Note: the PDK is modified. The flow below ran on ASAP7 with modified .lib files, in which the cells' delays, pin capacitances and power were randomly rescaled. The results are therefore not those of the original ASAP7. The other PDK files (.lef, .gds, wire RC) are unchanged.

`src/rtl/decim_packer.sv`:
```
// Collects RATIO qualified samples into one output word, either packed (first sample in the
// MS slot) or summed, and hands the word to a slower consumer on load.
module decim_packer #(
  parameter int unsigned DATA_W = 8,
  parameter int unsigned RATIO  = 2,
  parameter int unsigned OUT_W  = DATA_W * RATIO
) (
  input  logic              clk,
  input  logic              rst,
  input  logic              en,
  input  logic [DATA_W-1:0] data_in,
  input  logic              mode,
  input  logic              load,
  output logic [OUT_W-1:0]  R0,
  output logic              r0_valid,
  output logic              full,
  output logic              overrun
);

  localparam int unsigned SumW = DATA_W + $clog2(RATIO);
  localparam int unsigned CntW = $clog2(RATIO + 1);

  typedef enum logic [1:0] {StIdle, StFill, StFull} state_e;

  state_e            state_q, state_d;
  logic [CntW-1:0]   cnt_q, cnt_d;
  logic [OUT_W-1:0]  word_q, word_d;
  logic [SumW-1:0]   acc_q, acc_d;
  logic              mode_q, mode_d;
  logic [OUT_W-1:0]  r0_q, r0_d;
  logic              r0_valid_q, r0_valid_d;
  logic              overrun_q, overrun_d;
  logic [OUT_W-1:0]  word_out;

  assign word_out = mode_q ? OUT_W'(acc_q) : word_q;

  always_ff @(posedge clk) begin
    if (rst) begin
      state_q    <= StIdle;
      cnt_q      <= '0;
      word_q     <= '0;
      acc_q      <= '0;
      mode_q     <= 1'b0;
      r0_q       <= '0;
      r0_valid_q <= 1'b0;
      overrun_q  <= 1'b0;
    end else begin
      state_q    <= state_d;
      cnt_q      <= cnt_d;
      word_q     <= word_d;
      acc_q      <= acc_d;
      mode_q     <= mode_d;
      r0_q       <= r0_d;
      r0_valid_q <= r0_valid_d;
      overrun_q  <= overrun_d;
    end
  end

  always_comb begin
    state_d    = state_q;
    cnt_d      = cnt_q;
    word_d     = word_q;
    acc_d      = acc_q;
    mode_d     = mode_q;
    r0_d       = r0_q;
    r0_valid_d = 1'b0;
    overrun_d  = overrun_q;
    unique case (state_q)
      StIdle: begin
        if (en) begin
          word_d  = OUT_W'(data_in);
          acc_d   = SumW'(data_in);
          mode_d  = mode;
          cnt_d   = CntW'(1);
          state_d = StFill;
        end
      end
      StFill: begin
        if (en) begin
          // Shift left so the first sample ends up in the MS slot.
          word_d = {word_q[OUT_W-DATA_W-1:0], data_in};
          acc_d  = acc_q + SumW'(data_in);
          cnt_d  = cnt_q + CntW'(1);
          if (cnt_q == CntW'(RATIO - 1)) state_d = StFull;
        end
      end
      StFull: begin
        if (load) begin
          r0_d       = word_out;
          r0_valid_d = 1'b1;
          if (en) begin
            word_d  = OUT_W'(data_in);
            acc_d   = SumW'(data_in);
            mode_d  = mode;
            cnt_d   = CntW'(1);
            state_d = StFill;
          end else begin
            word_d  = '0;
            acc_d   = '0;
            cnt_d   = '0;
            state_d = StIdle;
          end
        end else if (en) begin
          overrun_d = 1'b1;
        end
      end
      default: state_d = StIdle;
    endcase
  end

  always_comb begin
    R0       = r0_q;
    r0_valid = r0_valid_q;
    full     = (state_q == StFull);
    overrun  = overrun_q;
  end

endmodule

```
`config.mk`:
```
export PLATFORM = asap7
export DESIGN_NAME = decim_packer
export DESIGN_NICKNAME = d
export VERILOG_FILES = /design/src/rtl/decim_packer.sv
export SDC_FILE = /design/constraint.sdc
export NUM_CORES = 1
export LEC_CHECK = 0
export BC_NLDM_LIB_FILES = /design/modified/asap7sc7p5t_AO_RVT_FF_nldm_211120.lib /design/modified/asap7sc7p5t_INVBUF_RVT_FF_nldm_220122.lib /design/modified/asap7sc7p5t_OA_RVT_FF_nldm_211120.lib /design/modified/asap7sc7p5t_SIMPLE_RVT_FF_nldm_211120.lib /design/modified/asap7sc7p5t_SEQ_RVT_FF_nldm_220123.lib
export BUFFER_PORTS_ARGS = -buffer_cell BUFx4_ASAP7_75t_R
export CORE_UTILIZATION = 59
export CORNER = BC
export DETAILED_ROUTE_END_ITERATION = 10
export PLACE_DENSITY_LB_ADDON = 0.3
export SLEW_MARGIN = 20
export SYNTH_ARGS = -nofsm -noshare
export SYNTH_HDL_FRONTEND = slang
export SYNTH_SLANG_ARGS = --single-unit
```
`constraint.sdc`:
```
# times in ps, capacitances in fF
create_clock -name clk -period 280 [get_ports clk]
set_input_delay 14 -clock clk [delete_from_list [all_inputs] [get_ports clk]]
set_output_delay 14 -clock clk [all_outputs]
set_load 5 [all_outputs]
```
`asap7_excerpts/config.mk`:
```
# Some lines of asap7/config.mk
# The design's config.mk overrides what is set with ?=.
export DONT_USE_CELLS          = *x1p*_ASAP7* *xp*_ASAP7*
export DONT_USE_CELLS          += SDF* ICG*
export PLACE_DENSITY ?= 0.60
export MIN_ROUTING_LAYER       ?= M2
export MIN_CLK_ROUTING_LAYER   ?= M4
export MAX_ROUTING_LAYER       ?= M7
```
`asap7_excerpts/tech.lef`:
```
# Some lines of asap7/lef/asap7_tech_1x_201209.lef
LAYER M2
  TYPE ROUTING ;
  DIRECTION HORIZONTAL ;
  WIDTH 0.018 ;
  PITCH 0.045 0.036 ;
END M2
LAYER M3
  TYPE ROUTING ;
  DIRECTION VERTICAL ;
  PITCH 0.036 ;
  WIDTH 0.018 ;
END M3
LAYER M4
  TYPE ROUTING ;
  DIRECTION HORIZONTAL ;
  PITCH 0.048 ;
  WIDTH 0.024 ;
END M4
LAYER M5
  TYPE ROUTING ;
  DIRECTION VERTICAL ;
  PITCH 0.048 ;
  WIDTH 0.024 ;
END M5
LAYER M6
  TYPE ROUTING ;
  DIRECTION HORIZONTAL ;
  PITCH 0.064 ;
  WIDTH 0.032 ;
END M6
LAYER M7
  TYPE ROUTING ;
  DIRECTION VERTICAL ;
  PITCH 0.064 ;
  WIDTH 0.032 ;
  TYPE ROUTING ;
  DIRECTION VERTICAL ;
END M7
# Some lines of asap7/lef/asap7sc7p5t_28_R_1x_220121a.lef
SITE asap7sc7p5t
  CLASS CORE ;
  SIZE 0.054 BY 0.270 ;
END asap7sc7p5t
```
`asap7_excerpts/setRC.tcl`:
```
# Some lines of asap7/setRC.tcl
# kohm/um and fF/um, for estimates until the routed wires are extracted.
set_layer_rc -layer M2 -resistance 4.62311E-02 -capacitance 1.84542E-01
set_layer_rc -layer M3 -resistance 3.63251E-02 -capacitance 1.53955E-01
set_layer_rc -layer M4 -resistance 2.03083E-02 -capacitance 1.89434E-01
set_layer_rc -layer M5 -resistance 1.93005E-02 -capacitance 1.71593E-01
set_layer_rc -layer M6 -resistance 1.18619E-02 -capacitance 1.76146E-01
set_layer_rc -layer M7 -resistance 1.25311E-02 -capacitance 1.47030E-01
set_wire_rc -signal -resistance 3.23151E-02 -capacitance 1.73323E-01
set_wire_rc -clock -resistance 5.13971E-02 -capacitance 1.44549E-01
```
`asap7_excerpts/modified/cells.lib`:
```
/* modified .lib (not the original values) */
/* Excerpt of the modified library that the flow read. It holds, for a selection of cell families,
   the type with the most total area after synthesis of run 1. Some cells of the worst setup path
   after synthesis of run 1 are included. Some of that path's arcs have their delay table, with only
   the index points near the path's slews and loads. Where several tables fit an arc's edges, the
   slowest sets its delay; tables that set no delay on this path are left out. The other tables are
   samples, cut to their first index points. All files have the units and conditions of the first.
   Everything else is left out. */
/* /design/modified/asap7sc7p5t_AO_RVT_FF_nldm_211120.lib (modified) */
library (asap7sc7p5t_AO_RVT_FF_nldm_211120) {
  delay_model : table_lookup;
  capacitive_load_unit (1,ff);
  leakage_power_unit : "1pW";
  time_unit : "1ps";
  voltage_unit : "1V";
  nom_voltage : 0.77;
  lu_table_template (delay_template_7x7_x1) {
    variable_1 : input_net_transition;
    variable_2 : total_output_net_capacitance;
  }
  power_lut_template (power_template_7x7_x1) {
    variable_1 : input_transition_time;
    variable_2 : total_output_net_capacitance;
  }
  cell (AO21x1_ASAP7_75t_R) {
    area : 0.08748;
    pin (Y) {
      direction : output;
      function : "(A1 * A2) + (B)";
      max_capacitance : 46.08;
      timing () {
        related_pin : "A2";
        timing_sense : positive_unate;
        timing_type : combinational;
        cell_fall (delay_template_7x7_x1) {
          index_1 ("10, 20");
          index_2 ("0.72, 1.44, 2.88");
          values ( \
            "14.8948, 17.0571, 20.8193", \
            "17.4909, 19.6835, 23.4778" \
          );
        }
      }
    }
    pin (A1) {
      direction : input;
      capacitance : 0.682009;
      rise_capacitance : 0.682009;
      fall_capacitance : 0.672757;
    }
    pin (A2) {
      direction : input;
      capacitance : 0.69759;
      rise_capacitance : 0.69759;
      fall_capacitance : 0.697401;
    }
    pin (B) {
      direction : input;
      capacitance : 0.697909;
      rise_capacitance : 0.6895;
      fall_capacitance : 0.697909;
    }
  }
  cell (AOI211x1_ASAP7_75t_R) {
    area : 0.17496;
    leakage_power () {
      value : 34.0911;
    }
    pin (Y) {
      direction : output;
      function : "(!A1 * !B * !C) + (!A2 * !B * !C)";
      max_capacitance : 46.08;
      internal_power () {
        related_pin : "C";
        when : "(!A1 * !A2 * !B)";
        rise_power (power_template_7x7_x1) {
          index_1 ("5, 10, 20");
          index_2 ("0.72, 1.44");
          values ( \
            "0.367101, 0.373502", \
            "0.358912, 0.363259", \
            "0.357269, 0.359192" \
          );
        }
      }
    }
    pin (A1) {
      direction : input;
      capacitance : 1.00735;
      rise_capacitance : 0.99781;
      fall_capacitance : 1.00735;
    }
    pin (A2) {
      direction : input;
      capacitance : 1.0967;
      rise_capacitance : 1.07931;
      fall_capacitance : 1.0967;
    }
    pin (B) {
      direction : input;
      capacitance : 1.07258;
      rise_capacitance : 1.05464;
      fall_capacitance : 1.07258;
    }
    pin (C) {
      direction : input;
      capacitance : 1.16565;
      rise_capacitance : 1.16565;
      fall_capacitance : 1.16383;
    }
  }
}
/* /design/modified/asap7sc7p5t_INVBUF_RVT_FF_nldm_220122.lib (modified) */
library (asap7sc7p5t_INVBUF_RVT_FF_nldm_211120) {
  lu_table_template (delay_template_7x7_x1) {
    variable_1 : input_net_transition;
    variable_2 : total_output_net_capacitance;
  }
  cell (BUFx2_ASAP7_75t_R) {
    area : 0.0729;
    leakage_power () {
      value : 54.7965;
    }
    pin (Y) {
      direction : output;
      function : "A";
      max_capacitance : 92.16;
      timing () {
        related_pin : "A";
        timing_sense : positive_unate;
        timing_type : combinational;
        cell_rise (delay_template_7x7_x1) {
          index_1 ("5, 10");
          index_2 ("1.44, 2.88");
          values ( \
            "12.448, 14.6914", \
            "13.9437, 16.1814" \
          );
        }
      }
    }
    pin (A) {
      direction : input;
      capacitance : 0.519338;
      rise_capacitance : 0.519338;
      fall_capacitance : 0.519035;
    }
  }
  cell (INVx1_ASAP7_75t_R) {
    area : 0.04374;
    leakage_power () {
      value : 24.4622;
    }
    pin (Y) {
      direction : output;
      function : "!A";
      max_capacitance : 46.08;
      timing () {
        related_pin : "A";
        timing_sense : negative_unate;
        timing_type : combinational;
        cell_rise (delay_template_7x7_x1) {
          index_1 ("10, 20, 40");
          index_2 ("0.72, 1.44");
          values ( \
            "5.68724, 7.54427", \
            "7.47025, 9.93696", \
            "9.96104, 13.2321" \
          );
        }
      }
    }
    pin (A) {
      direction : input;
      capacitance : 0.485438;
      rise_capacitance : 0.485411;
      fall_capacitance : 0.485438;
    }
  }
}
/* /design/modified/asap7sc7p5t_OA_RVT_FF_nldm_211120.lib (modified) */
library (asap7sc7p5t_OA_RVT_FF_nldm_211120) {
  lu_table_template (delay_template_7x7_x1) {
    variable_1 : input_net_transition;
    variable_2 : total_output_net_capacitance;
  }
  power_lut_template (power_template_7x7_x1) {
    variable_1 : input_transition_time;
    variable_2 : total_output_net_capacitance;
  }
  cell (OA211x2_ASAP7_75t_R) {
    area : 0.11664;
    leakage_power () {
      value : 58.2311;
    }
    pin (Y) {
      direction : output;
      function : "(A1 * B * C) + (A2 * B * C)";
      max_capacitance : 92.16;
      timing () {
        related_pin : "B";
        timing_sense : positive_unate;
        timing_type : combinational;
        when : "(A1 * A2 * C)";
        cell_fall (delay_template_7x7_x1) {
          index_1 ("5, 10");
          index_2 ("1.44, 2.88");
          values ( \
            "30.9408, 34.4243", \
            "32.8569, 36.3364" \
          );
        }
      }
      internal_power () {
        related_pin : "C";
        when : "(!A1 * A2 * B)";
        rise_power (power_template_7x7_x1) {
          index_1 ("5, 10, 20");
          index_2 ("1.44, 2.88, 5.76");
          values ( \
            "0.22494, 0.23082, 0.239871", \
            "0.222854, 0.228535, 0.237664", \
            "0.220265, 0.225065, 0.227864" \
          );
        }
      }
    }
    pin (A1) {
      direction : input;
      capacitance : 0.481638;
      rise_capacitance : 0.477609;
      fall_capacitance : 0.481638;
    }
    pin (A2) {
      direction : input;
      capacitance : 0.507673;
      rise_capacitance : 0.50736;
      fall_capacitance : 0.507673;
    }
    pin (B) {
      direction : input;
      capacitance : 0.388945;
      rise_capacitance : 0.388945;
      fall_capacitance : 0.382959;
    }
    pin (C) {
      direction : input;
      capacitance : 0.398062;
      rise_capacitance : 0.398062;
      fall_capacitance : 0.390836;
    }
  }
}
/* /design/modified/asap7sc7p5t_SIMPLE_RVT_FF_nldm_211120.lib (modified) */
library (asap7sc7p5t_SIMPLE_RVT_FF_nldm_250407) {
  lu_table_template (delay_template_7x7) {
    variable_1 : input_net_transition;
    variable_2 : total_output_net_capacitance;
  }
  cell (AND2x2_ASAP7_75t_R) {
    area : 0.08748;
    pin (Y) {
      direction : output;
      function : "(A * B)";
      max_capacitance : 92.16;
      timing () {
        related_pin : "A";
        timing_sense : positive_unate;
        timing_type : combinational;
        cell_rise (delay_template_7x7) {
          index_1 ("10, 20");
          index_2 ("1.44, 2.88, 5.76");
          values ( \
            "16.5766, 19.2349, 23.8187", \
            "18.4277, 21.1, 25.6975" \
          );
        }
      }
    }
    pin (A) {
      direction : input;
      capacitance : 0.610769;
      rise_capacitance : 0.610769;
      fall_capacitance : 0.598575;
    }
    pin (B) {
      direction : input;
      capacitance : 0.623172;
      rise_capacitance : 0.62223;
      fall_capacitance : 0.623172;
    }
  }
  cell (AND3x1_ASAP7_75t_R) {
    area : 0.08748;
    cell_leakage_power : 42.5583;
    leakage_power () {
      value : 42.5583;
    }
    pin (Y) {
      direction : output;
      function : "(A * B * C)";
      max_capacitance : 46.08;
    }
    pin (A) {
      direction : input;
      capacitance : 0.705588;
      rise_capacitance : 0.704616;
      fall_capacitance : 0.705588;
    }
    pin (B) {
      direction : input;
      capacitance : 0.661443;
      rise_capacitance : 0.661443;
      fall_capacitance : 0.649378;
    }
    pin (C) {
      direction : input;
      capacitance : 0.69705;
      rise_capacitance : 0.69705;
      fall_capacitance : 0.684156;
    }
  }
  cell (MAJx2_ASAP7_75t_R) {
    area : 0.13122;
    cell_leakage_power : 92.6681;
    leakage_power () {
      value : 92.6681;
    }
    pin (Y) {
      direction : output;
      function : "(A * B) + (A * C) + (B * C)";
      max_capacitance : 92.16;
      timing () {
        related_pin : "C";
        timing_sense : positive_unate;
        timing_type : combinational;
        when : "(!A * B)";
        cell_fall (delay_template_7x7) {
          index_1 ("5, 10, 20, 40, 80");
          index_2 ("1.44, 2.88, 5.76");
          values ( \
            "17.5308, 19.8214, 23.598", \
            "18.7494, 21.0379, 24.8197", \
            "20.9476, 23.2312, 27.015", \
            "24.4936, 26.8381, 30.69", \
            "29.6017, 32.0779, 36.0407" \
          );
        }
      }
    }
    pin (A) {
      direction : input;
      capacitance : 0.587479;
      rise_capacitance : 0.587479;
      fall_capacitance : 0.587207;
    }
    pin (B) {
      direction : input;
      capacitance : 1.11312;
      rise_capacitance : 1.10329;
      fall_capacitance : 1.11312;
    }
    pin (C) {
      direction : input;
      capacitance : 0.958583;
      rise_capacitance : 0.956314;
      fall_capacitance : 0.958583;
    }
  }
  cell (NAND2x1_ASAP7_75t_R) {
    area : 0.08748;
    cell_leakage_power : 47.4648;
    leakage_power () {
      value : 47.4648;
    }
    pin (Y) {
      direction : output;
      function : "(!A) + (!B)";
      max_capacitance : 46.08;
      timing () {
        related_pin : "A";
        timing_sense : negative_unate;
        timing_type : combinational;
        cell_rise (delay_template_7x7) {
          index_1 ("5, 10");
          index_2 ("0.72, 1.44, 2.88");
          values ( \
            "6.9019, 8.68391, 12.1479", \
            "8.36064, 10.1533, 13.6409" \
          );
        }
      }
    }
    pin (A) {
      direction : input;
      capacitance : 0.895553;
      rise_capacitance : 0.895553;
      fall_capacitance : 0.867607;
    }
    pin (B) {
      direction : input;
      capacitance : 0.896856;
      rise_capacitance : 0.89552;
      fall_capacitance : 0.896856;
    }
  }
  cell (NOR2x1_ASAP7_75t_R) {
    area : 0.08748;
    cell_leakage_power : 26.6063;
    leakage_power () {
      value : 26.6063;
    }
    pin (Y) {
      direction : output;
      function : "(!A * !B)";
      max_capacitance : 46.08;
      timing () {
        related_pin : "A";
        timing_sense : negative_unate;
        timing_type : combinational;
        cell_rise (delay_template_7x7) {
          index_1 ("5, 10");
          index_2 ("0.72, 1.44");
          values ( \
            "5.28561, 6.75721", \
            "6.23502, 7.75359" \
          );
        }
      }
    }
    pin (A) {
      direction : input;
      capacitance : 1.12212;
      rise_capacitance : 1.08433;
      fall_capacitance : 1.12212;
    }
    pin (B) {
      direction : input;
      capacitance : 1.13732;
      rise_capacitance : 1.13732;
      fall_capacitance : 1.1353;
    }
  }
  cell (OR3x1_ASAP7_75t_R) {
    area : 0.08748;
    cell_leakage_power : 56.7892;
    leakage_power () {
      value : 56.7892;
    }
    pin (Y) {
      direction : output;
      function : "(A) + (B) + (C)";
      max_capacitance : 46.08;
    }
    pin (A) {
      direction : input;
      capacitance : 0.575252;
      rise_capacitance : 0.575252;
      fall_capacitance : 0.574171;
    }
    pin (B) {
      direction : input;
      capacitance : 0.539605;
      rise_capacitance : 0.529285;
      fall_capacitance : 0.539605;
    }
    pin (C) {
      direction : input;
      capacitance : 0.568716;
      rise_capacitance : 0.557183;
      fall_capacitance : 0.568716;
    }
  }
  cell (OR4x1_ASAP7_75t_R) {
    area : 0.10206;
    pin (Y) {
      direction : output;
      function : "(A) + (B) + (C) + (D)";
      max_capacitance : 46.08;
      timing () {
        related_pin : "C";
        timing_sense : positive_unate;
        timing_type : combinational;
        cell_fall (delay_template_7x7) {
          index_1 ("5, 10");
          index_2 ("0.72, 1.44, 2.88");
          values ( \
            "18.5081, 20.6411, 24.1224", \
            "19.1693, 21.2924, 24.7776" \
          );
        }
      }
    }
    pin (A) {
      direction : input;
      capacitance : 0.578098;
      rise_capacitance : 0.578098;
      fall_capacitance : 0.576734;
    }
    pin (B) {
      direction : input;
      capacitance : 0.540008;
      rise_capacitance : 0.529887;
      fall_capacitance : 0.540008;
    }
    pin (C) {
      direction : input;
      capacitance : 0.538854;
      rise_capacitance : 0.527706;
      fall_capacitance : 0.538854;
    }
    pin (D) {
      direction : input;
      capacitance : 0.55479;
      rise_capacitance : 0.54267;
      fall_capacitance : 0.55479;
    }
  }
  cell (XNOR2x2_ASAP7_75t_R) {
    area : 0.16038;
    cell_leakage_power : 95.7063;
    leakage_power () {
      value : 95.7063;
    }
    pin (Y) {
      direction : output;
      function : "(A * B) + (!A * !B)";
      max_capacitance : 92.16;
      timing () {
        related_pin : "A";
        timing_sense : non_unate;
        timing_type : combinational;
        cell_rise (delay_template_7x7) {
          index_1 ("5, 10, 20");
          index_2 ("1.44, 2.88");
          values ( \
            "17.2103, 19.0922", \
            "18.1693, 20.0557", \
            "19.8477, 21.7317" \
          );
        }
      }
    }
    pin (A) {
      direction : input;
      capacitance : 1.11471;
      rise_capacitance : 1.1081;
      fall_capacitance : 1.11471;
    }
    pin (B) {
      direction : input;
      capacitance : 1.04477;
      rise_capacitance : 1.04477;
      fall_capacitance : 0.945764;
    }
  }
}
/* /design/modified/asap7sc7p5t_SEQ_RVT_FF_nldm_220123.lib (modified) */
library (asap7sc7p5t_SEQ_RVT_FF_nldm_220123) {
  lu_table_template (delay_template_7x7) {
    variable_1 : input_net_transition;
    variable_2 : total_output_net_capacitance;
  }
  power_lut_template (passive_power_template_7x1) {
    variable_1 : input_transition_time;
  }
  cell (DFFHQNx1_ASAP7_75t_R) {
    area : 0.2916;
    leakage_power () {
      value : 79.8699;
    }
    pin (QN) {
      direction : output;
      function : "IQN";
      max_capacitance : 46.08;
      timing () {
        related_pin : "CLK";
        timing_sense : non_unate;
        timing_type : rising_edge;
        cell_fall (delay_template_7x7) {
          index_1 ("5, 10, 20");
          index_2 ("0.72, 1.44, 2.88, 5.76");
          values ( \
            "28.3545, 31.4943, 36.5776, 44.3744", \
            "29.6965, 32.839, 37.9236, 45.7195", \
            "32.0857, 35.2291, 40.3083, 48.1068" \
          );
        }
      }
    }
    pin (CLK) {
      direction : input;
      capacitance : 0.490689;
      rise_capacitance : 0.486402;
      fall_capacitance : 0.490689;
      internal_power () {
        when : "(!D * !QN)";
        fall_power (passive_power_template_7x1) {
          index_1 ("5, 10, 20");
          values ( \
            "1.1314, 1.12227, 1.11414" \
          );
        }
      }
    }
    pin (D) {
      direction : input;
      capacitance : 0.584069;
      rise_capacitance : 0.584069;
      fall_capacitance : 0.582101;
    }
    ff (IQN,IQNN) {
      clocked_on : "CLK";
      next_state : "!D";
    }
  }
}
```
(results with the modified .lib)
# [Use of the excerpt's cells after synthesis of run 1]
[synth_cells_by_type] cell="DFFHQNx1" n=48 total_area_um2=13.997
[synth_cells_by_type] cell="OA211x2" n=22 total_area_um2=2.566
[synth_cells_by_type] cell="AOI211x1" n=12 total_area_um2=2.100
[synth_cells_by_type] cell="INVx1" n=44 total_area_um2=1.925
[synth_cells_by_type] cell="NOR2x1" n=21 total_area_um2=1.837
[synth_cells_by_type] cell="NAND2x1" n=19 total_area_um2=1.662
[synth_cells_by_type] cell="AND3x1" n=15 total_area_um2=1.312
[synth_cells_by_type] cell="OR3x1" n=14 total_area_um2=1.225
[synth_cells_by_type] cell="XNOR2x2" n=7 total_area_um2=1.123
[synth_cells_by_type] cell="AND2x2" n=11 total_area_um2=0.962
[synth_cells_by_type] cell="BUFx2" n=13 total_area_um2=0.948
[synth_cells_by_type] cell="AO21x1" n=9 total_area_um2=0.787
[synth_cells_by_type] cell="MAJx2" n=6 total_area_um2=0.787
[synth_cells_by_type] cell="OR4x1" n=3 total_area_um2=0.306
[synth_cells_by_type] cell="types not in the excerpt (23)" n=71 total_area_um2=8.267
[synth_cells_by_type] cell="all cells" n=315 total_area_um2=39.803

# [Worst setup path after synthesis of run 1, arc by arc]
# No wires, ideal clock.
[synth_launch] path_type="register to register" launch_clk_at_ps=0.0
[synth_path_arcs] cell="DFFHQNx1" arc="CLK->QN" edges="rise->fall" in_slew_ps=0.0 fanout=5 load_fF=2.74 cell_delay_ps=34.7 t_out_ps=34.7
[synth_path_arcs] cell="INVx1" arc="A->Y" edges="fall->rise" in_slew_ps=21.2 fanout=2 load_fF=1.29 cell_delay_ps=9.6 t_out_ps=44.4
[synth_path_arcs] cell="AND2x2" arc="A->Y" edges="rise->rise" in_slew_ps=11.6 fanout=1 load_fF=1.47 cell_delay_ps=16.9 t_out_ps=61.3
[synth_path_arcs] cell="FAx1" arc="CI->CON" edges="rise->fall" in_slew_ps=9.1 fanout=2 load_fF=1.90 cell_delay_ps=15.4 t_out_ps=76.7
[synth_path_arcs] cell="MAJx2" arc="C->Y" edges="fall->fall" in_slew_ps=25.5 fanout=2 load_fF=2.03 cell_delay_ps=22.9 t_out_ps=99.6
[synth_path_arcs] cell="MAJx2" arc="C->Y" edges="fall->fall" in_slew_ps=9.3 fanout=3 load_fF=3.41 cell_delay_ps=21.5 t_out_ps=121.1
[synth_path_arcs] cell="AO21x1" arc="A2->Y" edges="fall->fall" in_slew_ps=12.3 fanout=1 load_fF=0.68 cell_delay_ps=15.4 t_out_ps=136.5
[synth_path_arcs] cell="AND3x1" arc="C->Y" edges="fall->fall" in_slew_ps=7.2 fanout=1 load_fF=0.54 cell_delay_ps=12.4 t_out_ps=148.9
[synth_path_arcs] cell="OR4x1" arc="C->Y" edges="fall->fall" in_slew_ps=5.7 fanout=1 load_fF=0.38 cell_delay_ps=17.6 t_out_ps=166.5
[synth_path_arcs] cell="OA211x2" arc="B->Y" edges="fall->fall" in_slew_ps=6.0 fanout=1 load_fF=0.58 cell_delay_ps=29.3 t_out_ps=195.8
[synth_path_end] arrival_ps=195.8 t_required_ps=270.2 setup_slack_ps=74.4

(results with the modified .lib)
==> results of run 1 <==
==> worst max-delay path, stage by stage (launching register included) <==
cell and delay (ps):
DFFHQNx1 60, AND3x4 47, AO21x2 43, BUFx3 29, OA22x2 26, AOI21x1 9
==> cell usage in the layout, fill, tap and decap left out, drive strengths merged, types with 2 or more instances in the layout <==
master and count:
OR4 3, AO21 10, NOR2 21, BUF 38, INV 49, AND3 16, AOI211 12, OR2 11
MAJ 6, XNOR2 9, OA22 3, OA21 22, AND2 11, AOI21 7, OA211 22, OR3 14
NAND2 19, AO221 3, OA222 2, DFFHQN 48
==> power breakdown <==
group	switching, W	leakage, nW	total (W)	internal, W
Sequential	0.0000186	4.15	0.000448	0.000429
Clock	0.0000832	0.281	0.000121	0.0000377
Combinational	0.0000666	12.5	0.000148	0.0000814
Total	0.000168	16.9	0.000717	0.000548
==> cells by family after synthesis <==
logic type | synth area share [%]
flip-flops | 35.2
AND/OR/NAND/NOR | 22.3
XOR/XNOR | 4.10
AO/OA/AOI/OAI | 26.2
adder cells (fa/ha/maj) | 2.49
buffers and inverters | 9.74
==> per-layer routing <==
metal,GRT usage [%],vias up
M4,2.36,26
M5,2.84,0
M1,-,1100
M3,17.7,124
M2,18.6,1417
M6,0,0
M7,0,-
==> flip-flops by register name (all words and copies together), names as in the netlist <==
signal	cells
cnt_q	2
state_q	2
overrun	1
r0_valid	1
word_q	16
mode_q	1
R0	16
acc_q	9
==> layout make-up <==
cell class,instances,area (sq um),share of cell area (%)
Clock buffer,5,0.365,0.829
Inverter,47,2.11,4.81
Timing Repair Buffer,33,3.34,7.60
Clock inverter,3,0.467,1.06
Sequential cell,48,14.0,31.8
Tap cell,60,1.75,3.98
Multi-Input combinational cell,200,21.9,49.9
==> worst paths after layout <==
| kind | start | endpoint | slack (ps) |
|---|---|---|---|
| min | rst | acc_q[0]$_SDFFE_PP0P_ | 2 |
| min reg2reg | R0[0]$_SDFFE_PP0P_ | R0[0]$_SDFFE_PP0P_ | 37 |
| max | state_q[0]$_SDFFE_PP0P_ | acc_q[7]$_SDFFE_PP0P_ | 52 |
| max reg2reg | state_q[0]$_SDFFE_PP0P_ | acc_q[7]$_SDFFE_PP0P_ | 52 |
==> stage by stage <==
| stage | total power, W | std cells | util, % |
|---|---|---|---|
| final | 0.000717 | 396 | 66.6 |
| after CTS | 0.000719 | 396 | 66.6 |
| after floorplan | 0.000596 | 315 | - |
| after detailed placement | 0.000611 | 388 | 65.3 |
| after global routing | 0.000733 | 396 | 66.6 |
| after global placement | 0.000609 | 388 | 65.3 |
==> impl_metrics.csv, run 1 <==
group,metric,value,unit
timing,slew_headroom,75.9,%
timing,hold_viol,0,
worst_setup_path,required,308,ps
finish,design_area,44.0,sq um
worst_setup_path,crit_path_start_kind,"flop",
timing,tightest_slew,77.0,ps
pwr,p_per_area,16300,mW/mm^2
placement,io_buffers,31,
floorplan,core,66.0,sq um
detailed_routing,m3_length,341,um
clock_tree,path_clk_slew,31,ps
detailed_routing,vias_per_cell,6.73,
timing,rsz0062_at_grt,"false",
run_status,status,"finished, final reports clean",
run,maxCapViolCount,0,
placement,post-place-ws,56.7,ps
worst_setup_path,path_class,"reg -> reg",
yosys,ys_async_sr_fraction,0,%
clock_tree,htreeDepth,2,
detailed_routing,drc,0,
yosys,synth_common_cells,"DFFHQNx1 (48), INVx1 (44), OA211x2 (22), OA21x2 (22), NOR2x1 (21)",
floorplan,die_width,10.2,um
detailed_routing,drt_wl_total,675,um
worst_setup_path,reg2regPathDepth,5,
detailed_routing,route.m4.wl,57,um
yosys,syn_avg_cell_area,0.126,sq um
clock_tree,post-cts-setup-buffers,0,
yosys,syn_nets,329,
finish,drive_above_1_share,39.3,%
detailed_routing,ant_nets,0,
yosys,synth_cells,315,
yosys,ys_warn_count,1,
finish,fillerInstances,372,
detailed_routing,maxUsedRoutingLayer,"M5",
placement,dp_hpwl,496,um
yosys,synth_area,39.8,sq um
floorplan,start_util,60.3,%
finish,antenna_cells,0,
timing,setup_violations,0,
timing,fmax,4390,MHz
yosys,synth_top_area_share,35.2,%
yosys,synth_seq_area_share,35.2,%
floorplan,ioPinCount,32,
finish,fin_nets,349,
timing,slew_violations,0,
worst_setup_path,crit_fanout,26,
global_routing,grt_use_total,8.53,%
clock_tree,cts.repair.resized,0,
timing,period_share,81.3,%
timing,clock_skew,4.05,ps
yosys,synthFlopType,"DFFHQNx1",
clock_tree,cts_tree,"done",
detailed_routing,routedLengthm2,252,um
global_routing,grt_pass1_vias,2620,
yosys,synth.ff_latch_count,48,
placement,place_area,43.1,sq um
yosys,synth_most_common_cell,"DFFHQNx1",
detailed_routing,drt-wirelength-per-cell,1.70,um
detailed_routing,routed-via-count,2667,
finish,area_growth,10.4,%
clock_tree,worstSkewPairLatency,40,ps
hold_path,min_path_type,"in -> reg",
placement,gp_routability_congestion,0.534,
worst_setup_path,end_kind,"flop",
timing,tns,0,ps
timing,hold_ws,1.91,ps
clock_tree,clk_path_buf_depth,2,
clock_tree,clock_sinks,48,
floorplan,rows,30,
clock_tree,cts_made_buffers,5,
hold_path,min_path_cells,2,
clock_tree,hold_buffers,0,
yosys,synth_cell_type_count,37,
pwr,power_leakage,16.9,nW
timing,worst_slack,52.4,ps
timing,layout_min_cycle_time,228,ps
pwr,ir_drop,3740,uV
clock_tree,root_buffer,"BUFx2",
worst_setup_path,worstPathArrival,256,ps
detailed_routing,first_pass_iters,3,
global_routing,grt_max_degree,27,
detailed_routing,drtIter0Drc,70,
global_routing,grt.overflow.total,0,
floorplan,die_h,10.2,um
yosys,synth_top_area_cell,"DFFHQNx1",
global_routing,grt_pass1_wl,1.13,mm
yosys,ys_top_cells_by_area,"DFFHQNx1 (35%), OA211x2 (6.4%), OA21x2 (5.6%), AOI211x1 (5.3%), INVx1 (4.8%)",
floorplan,dieArea,104,sq um
Note: power is estimated with default switching activity, not from simulation.
==> inputs of run 2 (changes only) <==
Settings changed: ABC_AREA set to 1, CORE_UTILIZATION 59 to 53.
Clock period 280 ps to 196 ps, I/O delays scaled along.
(results with the modified .lib)
==> run 2 against run 1 <==
Clock-buffer cell count did not move. Core utilization shrank 4.7 points. Final cell count is 8.1% higher. Synthesized cell count rose by 5.4%. Synthesized area shrank 0.73%. Hold slack lost 0.30 ps. Sequential share of layout area is 0.38 points lower. Total power rose by 45%. Critical path type unchanged. Largest power group unchanged.
==> impl_metrics.csv, run 2 <==
group,metric,value,unit
run_status,status,"finished, final reports clean",
placement,dp_hpwl,477,um
finish,area_growth,12.6,%
clock_tree,worstSkewPairLatency,39,ps
worst_setup_path,crit_top_cell,"OA21x2",
timing,clock_skew,3.45,ps
pwr,power_leakage,16.3,nW
timing,fmax,5480,MHz
finish,antenna_cells,0,
floorplan,dieArea,113,sq um
yosys,synth_seq_area_share,35.4,%
clock_tree,cts.repair.resized,0,
yosys,ys_top_cells_by_area,"DFFHQNx1 (35%), NOR2x1 (8.6%), AO21x1 (7.5%), NAND2x1 (7.5%), INVx1 (6.6%)",
clock_tree,cts_tree,"done",
finish,layout.cells.most_common_list,"INVx1 (61), DFFHQNx1 (48), NOR2x1 (39)",
floorplan,rows,31,
clock_tree,clk_path_buf_depth,2,
yosys,synth_compound_area_share,25.1,%
yosys,synth_comb_area_leader,"compound AO/OA/AOI/OAI gates",
yosys,synth_cell_type_count,32,
clock_tree,cts_made_buffers,5,
worst_setup_path,slowest_delay,43,ps
yosys,synth_top_area_cell,"DFFHQNx1",
timing,tns,0,ps
timing,layout_min_cycle_time,183,ps
clock_tree,root_buffer,"BUFx2",
global_routing,grt_use_total,7.10,%
worst_setup_path,crit_fanout,17,
timing,worst_slack,13.5,ps
run,maxCapViolCount,0,
timing,slew_violations,0,
detailed_routing,first_pass_iters,2,
placement,gp_routability_congestion,0.518,
worst_setup_path,end_kind,"flop",
detailed_routing,drc,0,
detailed_routing,routed-via-count,2652,
timing,rsz0062_at_grt,"false",
worst_setup_path,crit_family,"compound AO/OA/AOI/OAI gates",
detailed_routing,ant_nets,0,
yosys,yosys.area_share.simple,23.4,%
finish,regArea,14.0,sq um
finish,drive_above_1_share,24.0,%
yosys,synthFlopType,"DFFHQNx1",
global_routing,grt_pass1_wl,1.06,mm
yosys,synth.ff_latch_count,48,
timing,tightest_slew,102,ps
floorplan,ioPinCount,32,
detailed_routing,drt-wirelength-per-cell,1.45,um
floorplan,die_width,10.6,um
timing,hold_viol,0,
yosys,syn_nets,346,
timing,hold_ws,1.61,ps
pwr,ir_drop,5740,uV
yosys,synth_area,39.5,sq um
yosys,ys_warn_count,1,
clock_tree,post-cts-setup-buffers,0,
detailed_routing,routedLengthm2,267,um
worst_setup_path,path_class,"reg -> reg",
worst_setup_path,required,228,ps
global_routing,grt.overflow.total,0,
worst_setup_path,crit_path_start_kind,"flop",
timing,slew_headroom,68.1,%
worst_setup_path,crit_chain,"INVx3, NOR2x2, NAND2x2, INVx5, AO21x1, BUFx3, OA21x2, OA21x2",
clock_tree,htreeDepth,2,
global_routing,grt_max_degree,32,
yosys,syn_avg_cell_area,0.119,sq um
yosys,synth_common_cells,"INVx1 (60), DFFHQNx1 (48), NOR2x1 (39)",
global_routing,grt_pass1_vias,2493,
worst_setup_path,worst-path-buf-inv,3,
pwr,p_per_area,23400,mW/mm^2
finish,fin_nets,379,
clock_tree,path_clk_slew,30,ps
yosys,synth-adder-area-share,1.18,%
detailed_routing,drtIter0Drc,98,
finish,mostFrequentLayoutCell,"INVx1",
timing,period_share,93.1,%
clock_tree,clock_sinks,48,
floorplan,die_h,10.6,um
worst_setup_path,cp_slowest_cell,"DFFHQNx1",
hold_path,min_path_type,"in -> reg",
detailed_routing,route.m4.wl,43,um
yosys,synth_xor_area_share,3.25,%
timing,setup_violations,0,
worst_setup_path,worstPathArrival,214,ps
placement,post-place-ws,14.6,ps
finish,multi_input_area,20.9,sq um
finish,fillerInstances,419,
yosys,synth_most_common_cell,"INVx1",
yosys,synth_top_area_share,35.4,%
detailed_routing,m3_length,291,um
floorplan,start_util,55.0,%
detailed_routing,drt_wl_total,620,um
yosys,synth_cells,332,
detailed_routing,vias_per_cell,6.20,
floorplan,core,71.9,sq um
yosys,ys_async_sr_fraction,0,%
placement,io_buffers,31,
## run 2: path summary, 6_finish.rpt
check | start | to | slack [ps] | depth (start not counted)
worst min register to register | word_q[6]$_SDFFE_PP0P_ | word_q[14]$_SDFFE_PP0P_ | 35 | 1
worst max-delay path | state_q[0]$_SDFFE_PP0P_ | word_q[6]$_SDFFE_PP0P_ | 13 | 8
worst max register to register | state_q[0]$_SDFFE_PP0P_ | word_q[6]$_SDFFE_PP0P_ | 13 | 8
worst min-delay path | data_in[5] | word_q[5]$_SDFFE_PP0P_ | 2 | 3
## run 2: worst reg2reg max path: cells and delay by family, from the launching register on
kind / cells / stage delay, ps
and+or+nand+nor: 2 / 19
DFF: 1 / 43
buffers and inverters: 3 / 45
AOI/OAI and AO/OA: 3 / 69
## run 2: layout make-up
cell class | instances | share of cell area [%]
clock buffer | 5 | 0.819
clock inverter | 3 | 0.459
inverter | 64 | 6.59
multi-input combinational | 202 | 47.0
sequential | 48 | 31.5
tap | 62 | 4.06
timing repair buffer | 44 | 9.57
## run 2: cell families after synthesis
group,Yosys count
fa+ha+maj,3
buf+inv,82
flops,48
xor+xnor,8
simple gates,100
compound gates,91
## run 2: what timing repair did
item,in CTS,in global routing
endpoints found under the hold margin,9,0
hold buffers,3,0
endpoints found under the setup margin,0,0
## run 2: metrics by stage
stage	instance area [sq um]	power [W]	instances	utilization (%)
detailed placement	43.7	0.000902	417	60.8
global placement	43.7	0.000899	417	60.8
global route	44.5	0.00107	428	61.9
finish	44.5	0.00104	428	61.9
floorplan	39.5	0.000875	332	-
CTS	44.5	0.00104	428	61.9
## run 2: metal layers
metal | part of all wire [%] | GRT usage (%)
M7 | 0 | 0
M6 | 0 | 0
M2 | 43 | 16.4
M3 | 47 | 14.1
M5 | 2.9 | 2.21
M4 | 6.9 | 1.84
## run 2: power breakdown
| part | switching [W] | internal (W) | leakage (nW) |
|---|---|---|---|
| sequential | 0.0000227 | 0.000614 | 4.14 |
| combinational | 0.000122 | 0.000122 | 11.9 |
| clock | 0.000114 | 0.0000485 | 0.235 |
| total | 0.000258 | 0.000785 | 16.3 |
==> inputs of run 3 (changes only) <==
Settings changed: CORE_ASPECT_RATIO set to 0.9.
(results with the modified .lib)
==> run 3 against run 2 <==
Die area is essentially flat. Largest cell class unchanged. Clock power grew 12%. Critical path type unchanged. Non-clock buffer count grew 1. Design area grew 0.88%. First-iteration DRC count shrank 60%. Critical path depth grew 1. Critical endpoint is now acc_q[8]$_SDFFE_PP0P_. Worst setup slack lost 3.1 ps. Sequential cell count is the same.
==> impl_metrics.csv, run 3 (synthesis results as in run 2) <==
group,metric,value,unit
detailed_routing,routedLengthm2,275,um
detailed_routing,drc,0,
clock_tree,root_buffer,"BUFx2",
timing,tns,0,ps
timing,hold_viol,0,
detailed_routing,drtIter0Drc,39,
worst_setup_path,crit_path_start_kind,"flop",
timing,slew_headroom,67.6,%
finish,drive_above_1_share,25.1,%
finish,antenna_cells,0,
clock_tree,cts_made_buffers,5,
finish,layout.cells.most_common_list,"INVx1 (60), DFFHQNx1 (47), NOR2x1 (39)",
floorplan,core,73.5,sq um
detailed_routing,route.m4.wl,40,um
timing,slew_violations,0,
worst_setup_path,required,228,ps
finish,fin_nets,380,
run,maxCapViolCount,0,
floorplan,dieArea,113,sq um
placement,dp_hpwl,460,um
pwr,ir_drop,4970,uV
timing,setup_violations,0,
pwr,power_leakage,16.4,nW
timing,layout_min_cycle_time,186,ps
placement,dp_cells,412,
placement,gp_routability_congestion,0.525,
global_routing,grt_max_degree,32,
detailed_routing,first_pass_iters,3,
floorplan,die_h,10.2,um
clock_tree,path_clk_slew,30,ps
placement,place_area,43.4,sq um
global_routing,grt_pass1_vias,2474,
detailed_routing,vias_per_cell,6.11,
clock_tree,cts_tree,"done",
timing,fmax,5390,MHz
worst_setup_path,slowest_delay,48,ps
detailed_routing,m3_length,282,um
finish,mostFrequentLayoutCell,"INVx1",
clock_tree,htreeDepth,2,
global_routing,grt_use_total,7.09,%
clock_tree,clock_sinks,48,
worst_setup_path,worstPathArrival,218,ps
worst_setup_path,crit_family,"compound AO/OA/AOI/OAI gates",
global_routing,grt_pass1_wl,1.05,mm
timing,clock_skew,2.99,ps
detailed_routing,routed-via-count,2609,
floorplan,rows,30,
finish,area_growth,13.6,%
run_status,status,"finished, final reports clean",
worst_setup_path,crit_chain,"NOR2x2, NAND2x2, INVx5, AO21x2, BUFx6f, OAI21x1, AOI21x1, XOR2x2, NOR2x1",
worst_setup_path,cp_slowest_cell,"DFFHQNx2",
finish,finalNonFillerCells,427,
worst_setup_path,worst-path-buf-inv,2,
floorplan,die_width,11.1,um
floorplan,start_util,53.8,%
worst_setup_path,crit_fanout,21,
detailed_routing,drt-wirelength-per-cell,1.44,um
hold_path,min_path_type,"in -> reg",
detailed_routing,drt_wl_total,617,um
timing,period_share,94.7,%
clock_tree,worstSkewPairLatency,39,ps
placement,io_buffers,31,
worst_setup_path,end_kind,"flop",
timing,tightest_slew,104,ps
timing,rsz0062_at_grt,"false",
pwr,p_per_area,23700,mW/mm^2
clock_tree,clk_path_buf_depth,2,
worst_setup_path,path_class,"reg -> reg",
finish,design_area,44.9,sq um
floorplan,ioPinCount,32,
global_routing,grt.overflow.total,0,
detailed_routing,ant_nets,0,
## run 3: changes by cell type in the layout (fill, tap and decap cells not counted)
| cell | delta |
|---|---|
| BUFx2 | +3 |
| INVx3 | -1 |
| CKINVDCx5p33 | +1 |
| BUFx4f | +1 |
| DFFHQNx2 | +1 |
| BUFx3 | -3 |
| AO21x1 | -1 |
| AO21x2 | +1 |
| BUFx6f | +1 |
| INVx1 | -1 |
| DFFHQNx1 | -1 |
## run 3: routing by layer
layer  part of all wire, %  GRT usage [%]  vias up
M7                       0              0        -
M6                       0              0        0
M5                     2.8           2.07        0
M4                     6.5           1.90       19
M3                      46           13.7      102
M2                      45           16.8     1369
M1                       -              -     1119
## run 3: timing repair
action                     CTS  global route
setup endpoints to repair    0             6
hold buffers                 1             5
setup buffers                0             1
gates resized for setup      0             2
hold endpoints to repair     9             5
## run 3: area by class of cell
type	instances	area [sq um]
clock buffers	6	0.481
clock inverters	2	0.408
fillers	422	28.6
inverters	64	2.93
multi-input cells	202	20.9
flip-flops and latches	48	14.0
well taps	60	1.75
repair buffers	45	4.36
## run 3: final timing paths
check | cells after the start | to | slack (ps) | startpoint
setup / recovery | 9 | acc_q[8]$_SDFFE_PP0P_ | 10 | state_q[1]$_SDFFE_PP0P_
setup reg to reg | 9 | acc_q[8]$_SDFFE_PP0P_ | 10 | state_q[1]$_SDFFE_PP0P_
hold / removal | 3 | word_q[1]$_SDFFE_PP0P_ | 3 | data_in[1]
hold reg to reg | 1 | word_q[14]$_SDFFE_PP0P_ | 35 | word_q[6]$_SDFFE_PP0P_
## run 3: report_power, final
group	leakage, nW	switching (W)	total [W]	internal, W
clock	0.311	0.000118	0.000182	0.0000637
combinational	12.0	0.000122	0.000245	0.000123
sequential	4.16	0.0000227	0.000637	0.000615
total	16.4	0.000263	0.00106	0.000802
## run 3: per-stage QoR
stage	hold slack [ps]	worst slack (ps)	utilization [%]	total power (W)
global placement	37.5	6.19	59.1	0.000898
global route	0.792	4.30	61.1	0.00109
detailed placement	37.4	3.01	59.1	0.000901
CTS	0.102	3.03	60.4	0.00106
finish	3.11	10.4	61.1	0.00106
floorplan	24.3	1.42	-	0.000875
## run 3: worst min-delay path, delay by kind of cell
kind | cells | cell delay, ps
AO/OA/AOI/OAI | 1 | 15
buffers and inverters | 1 | 18
AND/OR/NAND/NOR | 1 | 11
